[config.mk]
export PLATFORM = asap7
export DESIGN_NAME = alu_arbiter
export DESIGN_NICKNAME = d
export VERILOG_FILES = /design/src/rtl/alu_arbiter.sv
export SDC_FILE = /design/constraint.sdc
export NUM_CORES = 1
export LEC_CHECK = 0
export BUFFER_PORTS_ARGS = -buffer_cell BUFx2_ASAP7_75t_R
export CELL_PAD_IN_SITES_DETAIL_PLACEMENT = 1
export CELL_PAD_IN_SITES_GLOBAL_PLACEMENT = 1
export CORE_MARGIN = 1.2
export CORE_UTILIZATION = 45
export CORNER = BC
export CTS_CLUSTER_SIZE = 28
export DETAILED_ROUTE_END_ITERATION = 16
export PLACE_DENSITY = 0.86
export SLEW_MARGIN = 0
export SYNTH_ARGS = -nofsm -noshare
export SYNTH_HDL_FRONTEND = slang
export SYNTH_SLANG_ARGS = --single-unit
[constraint.sdc]
# times in ps, capacitances in fF
create_clock -name clk -period 400 [get_ports clk]
set_input_delay 20 -clock clk [delete_from_list [all_inputs] [get_ports clk]]
set_output_delay 20 -clock clk [all_outputs]
set_load 2 [all_outputs]
[src/rtl/alu_arbiter.sv]
// Round-robin arbiter sharing one ALU between key-tagged requesters.
// Results are broadcast to every requester and release the slot whose issued key matches.
`ifndef KEY_SIZE
`define KEY_SIZE 8
`endif
`ifndef OPCODE_SIZE
`define OPCODE_SIZE 4
`endif
`ifndef OPERAND_SIZE
`define OPERAND_SIZE 16
`endif

module alu_arbiter #(
  parameter int n_req        = 2,
  parameter int key_size     = `KEY_SIZE,
  parameter int opcode_size  = `OPCODE_SIZE,
  parameter int operand_size = `OPERAND_SIZE,
  parameter int timeout      = 15
) (
  input  logic                            clk,
  input  logic                            rst,
  input  logic                            clr,
  input  logic                            en,
  input  logic [n_req*key_size-1:0]       req_key_i,
  input  logic [n_req*opcode_size-1:0]    req_op_i,
  input  logic [n_req*operand_size-1:0]   req_A_i,
  input  logic [n_req*operand_size-1:0]   req_B_i,
  output logic [key_size-1:0]             alu_key_o,
  output logic [opcode_size-1:0]          alu_op_o,
  output logic [operand_size-1:0]         alu_A_o,
  output logic [operand_size-1:0]         alu_B_o,
  input  logic [key_size-1:0]             alu_key_i,
  input  logic [operand_size-1:0]         alu_O_i,
  output logic [key_size-1:0]             res_key_o,
  output logic [operand_size-1:0]         res_O_o,
  output logic [n_req-1:0]                busy_o,
  output logic [n_req-1:0]                timeout_o
);

  localparam int pw = (n_req > 1) ? $clog2(n_req) : 1;
  localparam int tw = (timeout > 0) ? $clog2(timeout + 1) : 1;
  localparam logic [pw-1:0] last_idx = pw'(n_req - 1);
  localparam logic [tw-1:0] t_max    = tw'(timeout);
  localparam logic [tw-1:0] t_last   = tw'(timeout - 1);

  logic [key_size-1:0]     key_a [n_req];
  logic [opcode_size-1:0]  op_a  [n_req];
  logic [operand_size-1:0] a_a   [n_req];
  logic [operand_size-1:0] b_a   [n_req];

  logic [n_req-1:0]        busy;
  logic [n_req-1:0]        tout;
  logic [key_size-1:0]     issued_key [n_req];
  logic [tw-1:0]           timer      [n_req];
  logic [pw-1:0]           ptr;

  logic [n_req-1:0]        eligible;
  logic                    grant_valid;
  logic [pw-1:0]           grant_idx;

  // Requester 0 sits in the most-significant slice of every packed bus and status vector.
  always_comb begin
    for (int i = 0; i < n_req; i++) begin
      key_a[i]    = req_key_i[(n_req-1-i)*key_size +: key_size];
      op_a[i]     = req_op_i[(n_req-1-i)*opcode_size +: opcode_size];
      a_a[i]      = req_A_i[(n_req-1-i)*operand_size +: operand_size];
      b_a[i]      = req_B_i[(n_req-1-i)*operand_size +: operand_size];
      eligible[i] = (key_a[i] != '0) && !busy[i];
      busy_o[n_req-1-i]    = busy[i];
      timeout_o[n_req-1-i] = tout[i];
    end
  end

  always_comb begin
    int c;
    grant_valid = 1'b0;
    grant_idx   = '0;
    c           = 0;
    for (int k = 0; k < n_req; k++) begin
      c = int'(ptr) + k;
      if (c >= n_req) c = c - n_req;
      if (en && !grant_valid && eligible[c]) begin
        grant_valid = 1'b1;
        grant_idx   = pw'(c);
      end
    end
  end

  always_ff @(posedge clk or negedge rst) begin
    if (!rst) begin
      alu_key_o <= '0;
      alu_op_o  <= '0;
      alu_A_o   <= '0;
      alu_B_o   <= '0;
      res_key_o <= '0;
      res_O_o   <= '0;
      busy      <= '0;
      tout      <= '0;
      ptr       <= '0;
      for (int i = 0; i < n_req; i++) begin
        issued_key[i] <= '0;
        timer[i]      <= '0;
      end
    end else if (clr) begin
      alu_key_o <= '0;
      alu_op_o  <= '0;
      alu_A_o   <= '0;
      alu_B_o   <= '0;
      res_key_o <= '0;
      res_O_o   <= '0;
      busy      <= '0;
      tout      <= '0;
      ptr       <= '0;
      for (int i = 0; i < n_req; i++) begin
        issued_key[i] <= '0;
        timer[i]      <= '0;
      end
    end else begin
      res_key_o <= alu_key_i;
      res_O_o   <= alu_O_i;
      alu_key_o <= '0;
      if (grant_valid) begin
        alu_key_o <= key_a[grant_idx];
        alu_op_o  <= op_a[grant_idx];
        alu_A_o   <= a_a[grant_idx];
        alu_B_o   <= b_a[grant_idx];
        ptr       <= (grant_idx == last_idx) ? '0 : grant_idx + 1'b1;
      end
      // A matching result wins over a timeout landing in the same cycle.
      for (int i = 0; i < n_req; i++) begin
        if (busy[i]) begin
          if (alu_key_i != '0 && alu_key_i == issued_key[i]) begin
            busy[i] <= 1'b0;
          end else if (timer[i] == t_last) begin
            busy[i] <= 1'b0;
            tout[i] <= 1'b1;
          end
          if (timer[i] != t_max) timer[i] <= timer[i] + 1'b1;
        end
        // Only idle slots are eligible, so a grant never collides with a release.
        if (grant_valid && grant_idx == pw'(i)) begin
          busy[i]       <= 1'b1;
          issued_key[i] <= key_a[i];
          timer[i]      <= '0;
        end
      end
    end
  end

endmodule

==> results_dict.tcl, run 1 <==
set metrics [dict create \
    syn_avg_cell_area_sq_um 0.143 \
    vias 7411 \
    seqCellArea_sq_um 36.8 \
    drtAntennaViolNets 0 \
    n_antenna_cell 0 \
    dr_wl_m3_microns 1450 \
    num_rows 48 \
    max_clock_freq_mhz 3740 \
    gr-total-overflow 0 \
    nets 1047 \
    min_period_over_period_pct 66.8 \
    die_h_microns 15.6 \
    portBuffers 187 \
    drtIter0Drc 218 \
    period_needed_ps 267 \
    clock_sinks 97 \
    chipWidth_microns 15.6 \
    gp_congestion 0.602 \
    ys_seq_elements 97 \
    status "finished with violations" \
    finalSetupTns_ps 0 \
    drtPass1Iterations 4 \
    multi_input_area_sq_um 33.0 \
    cp_max_fo 39 \
    worstSetupStartpointType "flop" \
    yosys.cell_types.count 29 \
    arrival_ps 306 \
    grt_max_degree 53 \
    clock_path_buffers 2 \
    setup_viol 0 \
    peakVddDrop_mv 3.23 \
    rsz0062_at_grt "false" \
    dpl.hpwl_microns 1530 \
    maxSlewHeadroom_pct 45.3 \
    clk_latency_ps 51 \
    initial_core_util_pct 46.2 \
    synthCells 553 \
    power_density_mw_per_mm2 8250 \
    grtUsageTotal_pct 12.6 \
    ys.flop_type "DFFASRHQNx1" \
    critPathCaptureType "flop" \
    placed_cell_area_sq_um 95.0 \
    root_buffer "BUFx4" \
    m4_length_microns 290 \
    grt_pass1_vias 7063 \
    drive_gt1_share_pct 52.4 \
    core_area_sq_um 171 \
    cts.clk_slew.worst_paths_ps 28 \
    final-max-slew-violation-count 0 \
    grt_pass1_wl_microns 3930 \
    drc 0 \
    power_leakage_nw 50.7 \
    skew_ps 4.58 \
    worstPathRequired_ps 439 \
    ios 188 \
    cts_resized 0 \
    wl_per_cell_microns 2.63 \
    synth.top_cells.by_area "DFFASRHQNx1 (47%), OA211x2 (5.8%), AO32x1 (5.6%)" \
    via_per_inst 7.18 \
    synth_top_cell_area_share_pct 46.6 \
    violations "negative hold slack" \
    fin_area_sq_um 107 \
    whs_ps -2.45 \
    hp-class "in2async" \
    die_area_sq_um 245 \
    layout.cells.non_filler 1032 \
    worstMarginPinSlew_ps 175 \
    cap_viol_max_count 0 \
    routed.top_layer "M5" \
    yosysSeqAreaShare_pct 46.6 \
    final_common_cell "BUFx2" \
    fillers 1354 \
    drt_wl_total_microns 2720 \
    finalHoldViolations 6 \
    synth_top_area_cell "DFFASRHQNx1" \
    yosys_warnings 1 \
    htreeDepth 3 \
    cts_tree "built" \
    syn_area_sq_um 79.0 \
    finalWorstSetupSlack_ps 133 \
    wl_m2_microns 829 \
    placed_cells 884 \
    final_cell_mix "BUFx2 (319), DFFASRHQNx1 (97), TIEHIx1 (97)" \
    place_ws_ps 132 \
    async_reset_ff_share_pct 100 \
    cts_buffers 9 \
    syn2layout_area_growth_pct 35.2 \
    crit_type "reg2reg" \
    post-cts-setup-buffers 0 \
]
-- what timing repair did --
item,4_1_cts,5_1_grt
setup endpoints to repair,0,0
hold endpoints to repair,97,5
hold buffers,127,5
-- state kept, by name, indices dropped and copies added (netlist names) --
name and cells:
alu_B_o 16, tout 2, issued_key 16, alu_key_o 8
res_O_o 16, ptr 1, res_key_o 8, timer 8
busy 2, alu_op_o 4, alu_A_o 16
-- path summary, 6_finish.rpt --
kind,from,end,slack [ps],cells after the start
worst max-delay path,busy[0]$_DFF_PN0_,alu_key_o[1]$_DFF_PN0_,133,5
worst min-delay path,rst,res_key_o[0]$_DFF_PN0_,-2,2
worst max register to register,busy[0]$_DFF_PN0_,alu_key_o[1]$_DFF_PN0_,133,5
worst min register to register,timer[3]$_DFFE_PN0P_,timer[3]$_DFFE_PN0P_,46,1
max in group asynchronous,rst,issued_key[13]$_DFFE_PN0P_,293,3
min in group clk,alu_O_i[14],res_O_o[14]$_DFF_PN0_,1,4
-- layer usage --
metal / GRT usage (%) / vias up
M1: - / 2578
M2: 25.9 / 4037
M3: 27.5 / 666
M4: 3.50 / 130
M5: 4.49 / 0
M6: 0 / 0
M7: 0 / -
-- power breakdown --
group	leakage [nW]	internal (mW)	switching, mW
logic	39.0	0.176	0.174
clock network	1.29	0.0706	0.152
registers	10.4	0.291	0.0168
-- kinds of logic (layout without fill, tap and decap cells) --
kind of cell | Yosys count | count (layout) | synth area share [%]
and+or+nand+nor | 142 | 142 | 16.3
AOI/OAI and AO/OA | 151 | 151 | 22.3
DFF | 97 | 97 | 46.6
other | 1 | 97 | 0.0554
buffers and inverters | 146 | 433 | 11.6
xor gates and xnor gates | 16 | 16 | 3.25
-- cell usage after synthesis, types with 12 or more instances --
| master | instances |
|---|---|
| OA21x2 | 42 |
| DFFASRHQNx1 | 97 |
| XNOR2x2 | 14 |
| OA211x2 | 39 |
| AND3x1 | 38 |
| AND2x2 | 30 |
| INVx1 | 94 |
| AO32x1 | 38 |
| OR3x1 | 41 |
| AO22x2 | 14 |
| BUFx2 | 32 |
| BUFx3 | 12 |
-- worst max-delay path, stage by stage, from the launching register on --
cell and delay, ps:
DFFASRHQNx1 58, AND2x2 24, OAI21x1 54, NOR3x1 66
AO22x2 33, BUFx2 15
-- through the flow --
stage / utilization [%] / total power [mW] / hold slack, ps
after floorplan: - / 0.557 / 3.10
after global placement: 55.7 / 0.619 / 33.3
after detailed placement: 55.7 / 0.624 / 33.3
after CTS: 62.3 / 0.861 / 0.436
after global routing: 62.5 / 0.903 / -0.662
final: 62.5 / 0.881 / -2.45
-- area by class of cell --
class	instances	share of cell area, %
Sequential cell	97	34.4
Multi-Input combinational cell	309	30.9
Timing Repair Buffer	323	22.2
Inverter	94	3.85
Clock buffer	9	0.860
Clock inverter	7	1.11
Tie cell	97	3.97
Tap cell	96	2.62
(Power assumes the default switching activity.)
==> run 2, diff against run 1 <==
CORE_UTILIZATION = 37   (was 45)
PLACE_DENSITY = 0.76   (was 0.86)
clock period = 225 ps   (was 400 ps; I/O delays follow)
==> results_dict.tcl, run 2 (synthesis results as in run 1) <==
set metrics [dict create \
    chipWidth_microns 17.0 \
    core_area_sq_um 208 \
    grt_max_degree 50 \
    cts_buffers 9 \
    final_common_cell "BUFx2" \
    rsz0062_at_grt "false" \
    postLayoutCoreUtil_pct 54.3 \
    worstPathRequired_ps 262 \
    skew_ps 5.18 \
    drive_gt1_share_pct 55.9 \
    crit_path_max_incr_delay_ps 52 \
    clock_path_buffers 2 \
    placed_cell_area_sq_um 96.5 \
    cts_tree "built" \
    initial_core_util_pct 38.0 \
    root_buffer "BUFx4" \
    final-max-slew-violation-count 0 \
    dpl.hpwl_microns 1620 \
    htreeDepth 3 \
    arrival_ps 242 \
    crit_type "reg2reg" \
    slowest_stage "DFFASRHQNx1" \
    worstHoldStart "req_A_i[21]" \
    drtPass1Iterations 3 \
    gp_congestion 0.551 \
    layout.cells.non_filler 1118 \
    drtAntennaViolNets 0 \
    finalSetupTns_ps 0 \
    ios 188 \
    num_rows 53 \
    wl_per_cell_microns 2.30 \
    power_leakage_nw 54.9 \
    status "finished clean" \
    die_h_microns 17.0 \
    grt_pass1_wl_microns 3840 \
    worstMarginPinSlew_ps 109 \
    syn2layout_area_growth_pct 43.0 \
    grtUsageTotal_pct 10.5 \
    die_area_sq_um 289 \
    place_ws_ps 34.3 \
    finalHoldViolations 0 \
    clk_latency_ps 51 \
    placed_cells 905 \
    worstReg2RegStart "busy[1]$_DFF_PN0_" \
    vias 7385 \
    max_clock_freq_mhz 4860 \
    clock_sinks 97 \
    peakVddDrop_mv 3.60 \
    worstPathCellList "AND2x2 > OA21x2 > AND3x2 > AO22x2 > BUFx2" \
    gr-total-overflow 0 \
    nets 1124 \
    hp-class "in2reg" \
    drc 0 \
    cp-startpoint "busy[1]$_DFF_PN0_" \
    drtIter0Drc 181 \
    period_needed_ps 206 \
    cts_hold_buf 180 \
    cts_resized 0 \
    cap_viol_max_count 0 \
    fin_area_sq_um 113 \
    power_density_mw_per_mm2 14100 \
    worstSetupStartpointType "flop" \
    finalWorstSetupSlack_ps 19.3 \
    critPathCaptureType "flop" \
    grt_pass1_vias 7271 \
    n_antenna_cell 0 \
    drt_wl_total_microns 2570 \
    setup_viol 0 \
    cp_max_fo 17 \
    maxSlewHeadroom_pct 65.8 \
    via_per_inst 6.61 \
    portBuffers 187 \
    post-cts-setup-buffers 0 \
    min_period_over_period_pct 91.4 \
    final_cell_mix "BUFx2 (385), DFFASRHQNx1 (97), TIEHIx1 (97)" \
    cts.clk_slew.worst_paths_ps 25 \
]
[run 2: critical path: cells and delay by family, from the launching register on]
family	cells	cell delay, ps
flops	1	52
compound gates	2	55
simple gates	2	65
buf+inv	1	13
[run 2: report_power, final]
| group | switching (mW) | internal (mW) |
|---|---|---|
| combinational | 0.314 | 0.342 |
| sequential | 0.0274 | 0.518 |
| clock | 0.234 | 0.160 |
[run 2: final timing paths]
check / end / slack (ps) / depth (start not counted)
worst max-delay path: alu_key_o[5]$_DFF_PN0_ / 19 / 5
worst min-delay path: alu_A_o[5]$_DFFE_PN0P_ / 2 / 4
worst max register to register: alu_key_o[5]$_DFF_PN0_ / 19 / 5
worst min register to register: timer[3]$_DFFE_PN0P_ / 46 / 1
max in group asynchronous: res_O_o[9]$_DFF_PN0_ / 179 / 5
min in group asynchronous: alu_key_o[6]$_DFF_PN0_ / 11 / 5
[run 2: routing by layer]
| layer | vias up | routed length, microns | GRT usage, % |
|---|---|---|---|
| M3 | 509 | 1300 | 21.9 |
| M7 | - | 0 | 0 |
| M6 | 0 | 0 | 0 |
| M1 | 2731 | - | - |
| M2 | 4056 | 893 | 22.7 |
| M4 | 89 | 296 | 3.66 |
| M5 | 0 | 86 | 2.79 |
[run 2: area by class of cell]
cell class / count / area [sq um]
clock buffer: 11 / 1.33
clock inverter: 4 / 0.598
fill: 1617 / 95.0
inverter: 94 / 4.11
multi-input combinational: 309 / 33.0
sequential: 97 / 36.8
tap: 106 / 3.09
tie: 97 / 4.24
timing repair buffer: 400 / 29.7
[run 2: per-stage QoR]
step	hold slack, ps	total power, mW
5_1_grt	0.0887	1.65
2_1_floorplan	-5.65	0.991
4_1_cts	0.0157	1.58
3_5_place_dp	23.6	1.13
3_3_place_gp	23.6	1.12
6_report	1.73	1.60
==> run 3, diff against run 2 <==
CORE_UTILIZATION = 30   (was 37)
PLACE_DENSITY = 0.64   (was 0.76)
==> results_dict.tcl, run 3 (synthesis results as in run 1) <==
set metrics [dict create \
    htreeDepth 3 \
    dpl.hpwl_microns 1630 \
    multi_input_area_sq_um 33.0 \
    total_power_mw 1.60 \
    nets 1132 \
    skew_ps 4.30 \
    ios 188 \
    vias 7315 \
    rsz0062_at_grt "false" \
    placed_cells 920 \
    portBuffers 187 \
    final_cell_mix "BUFx2 (390), DFFASRHQNx1 (97), TIEHIx1 (97)" \
    clk_latency_ps 52 \
    cts_tree "built" \
    worstPathRequired_ps 264 \
    worstMarginPinSlew_ps 106 \
    fin_area_sq_um 114 \
    cp_max_fo 16 \
    status "finished with violations" \
    cts_resized 0 \
    root_buffer "BUFx4" \
    via_per_inst 6.42 \
    min_period_over_period_pct 90.0 \
    placed_cell_area_sq_um 97.0 \
    num_rows 59 \
    core_area_sq_um 257 \
    cts_buffers 9 \
    die_area_sq_um 347 \
    drtPass1Iterations 6 \
    critPathCaptureType "flop" \
    seqCellArea_sq_um 36.8 \
    finalHoldViolations 1 \
    whs_ps -0.186 \
    drc 0 \
    max_clock_freq_mhz 4940 \
    period_needed_ps 203 \
    maxSlewHeadroom_pct 66.8 \
    grt_max_degree 40 \
    grtUsageTotal_pct 8.64 \
    clock_path_buffers 2 \
    finalSetupTns_ps 0 \
    setup_viol 0 \
    chipWidth_microns 18.6 \
    initial_core_util_pct 30.7 \
    clock_sinks 97 \
    syn2layout_area_growth_pct 44.3 \
    drt_wl_total_microns 2500 \
    worstSetupStartpointType "flop" \
    crit_type "reg2reg" \
    gp_congestion 0.538 \
    final_common_cell "BUFx2" \
    die_h_microns 18.6 \
    hp-class "in2async" \
    peakVddDrop_mv 3.91 \
    drtIter0Drc 168 \
    drive_gt1_share_pct 56.3 \
    n_antenna_cell 0 \
    violations "negative hold slack" \
    layout.cells.non_filler 1139 \
    wl_per_cell_microns 2.19 \
    cts.clk_slew.worst_paths_ps 23 \
    cap_viol_max_count 0 \
    power_leakage_nw 55.1 \
    drtAntennaViolNets 0 \
    arrival_ps 241 \
    fillers 1783 \
    grt_pass1_wl_microns 3820 \
    final-max-slew-violation-count 0 \
    power_density_mw_per_mm2 14100 \
    gr-total-overflow 0 \
    grt_pass1_vias 7098 \
]
## run 3: cell types whose count changed in the layout (fill, tap and decap cells not counted)
| cell | change |
|---|---|
| BUFx2 | +5 |
| INVx3 | -1 |
| BUFx12 | -1 |
| INVx5 | +2 |
| BUFx3 | +6 |
| CKINVDCx5p33 | -1 |
| BUFx6f | -3 |
| CKINVDCx6p67 | +2 |
## run 3: power by group
group / switching (mW) / internal (mW)
Sequential: 0.0266 / 0.517
Combinational: 0.309 / 0.341
Clock: 0.267 / 0.143
Total: 0.602 / 1.00
## run 3: metrics by stage
stage | setup WS (ps) | hold WS, ps | utilization [%]
floorplan | 44.5 | -5.65 | -
global placement | 37.3 | 23.6 | 37.7
finish | 22.4 | -0.186 | 44.3
global route | 17.0 | 0.434 | 44.3
CTS | 22.7 | -12.0 | 43.9
detailed placement | 36.2 | 24.5 | 37.7
## run 3: per-layer routing
| metal | track usage [%] | wire [microns] |
|---|---|---|
| M2 | 19.5 | 983 |
| M3 | 17.3 | 1190 |
| M4 | 3.25 | 245 |
| M5 | 2.25 | 81 |
| M6 | 0 | 0 |
| M7 | 0 | 0 |
## run 3: area by class of cell
class                   count  share of cell area (%)
flip-flops and latches     97                    32.3
multi-input cells         309                    29.0
repair buffers            408                    26.5
tie cells                  97                    3.72
inverters                  94                    3.61
well taps                 118                    3.02
clock inverters             6                   0.972
clock buffers              10                   0.960
## run 3: final timing paths
path	startpoint	slack, ps	cells after the start	endpoint
min	rst	-0.2	4	alu_B_o[14]$_DFFE_PN0P_
min reg2reg	tout[1]$_DFFE_PN0P_	47	2	tout[1]$_DFFE_PN0P_
max in group asynchronous	rst	195	4	timer[5]$_DFFE_PN0P_
max	busy[1]$_DFF_PN0_	22	5	issued_key[6]$_DFFE_PN0P_
min in group clk	req_A_i[16]	2	4	alu_A_o[0]$_DFFE_PN0P_
max reg2reg	busy[1]$_DFF_PN0_	22	5	issued_key[6]$_DFFE_PN0P_
## run 3: worst max-delay path, stage by stage (launching register included)
cell and delay, ps:
DFFASRHQNx1 53, AND2x2 22, OA21x2 34, AND3x2 44, AO22x2 25, BUFx2 13
## run 3: what timing repair did
action / 4_1_cts / 5_1_grt
hold buffers: 188 / 15
setup buffers: 0 / 0
endpoints found under the hold margin: 108 / 10
endpoints found under the setup margin: 0 / 0
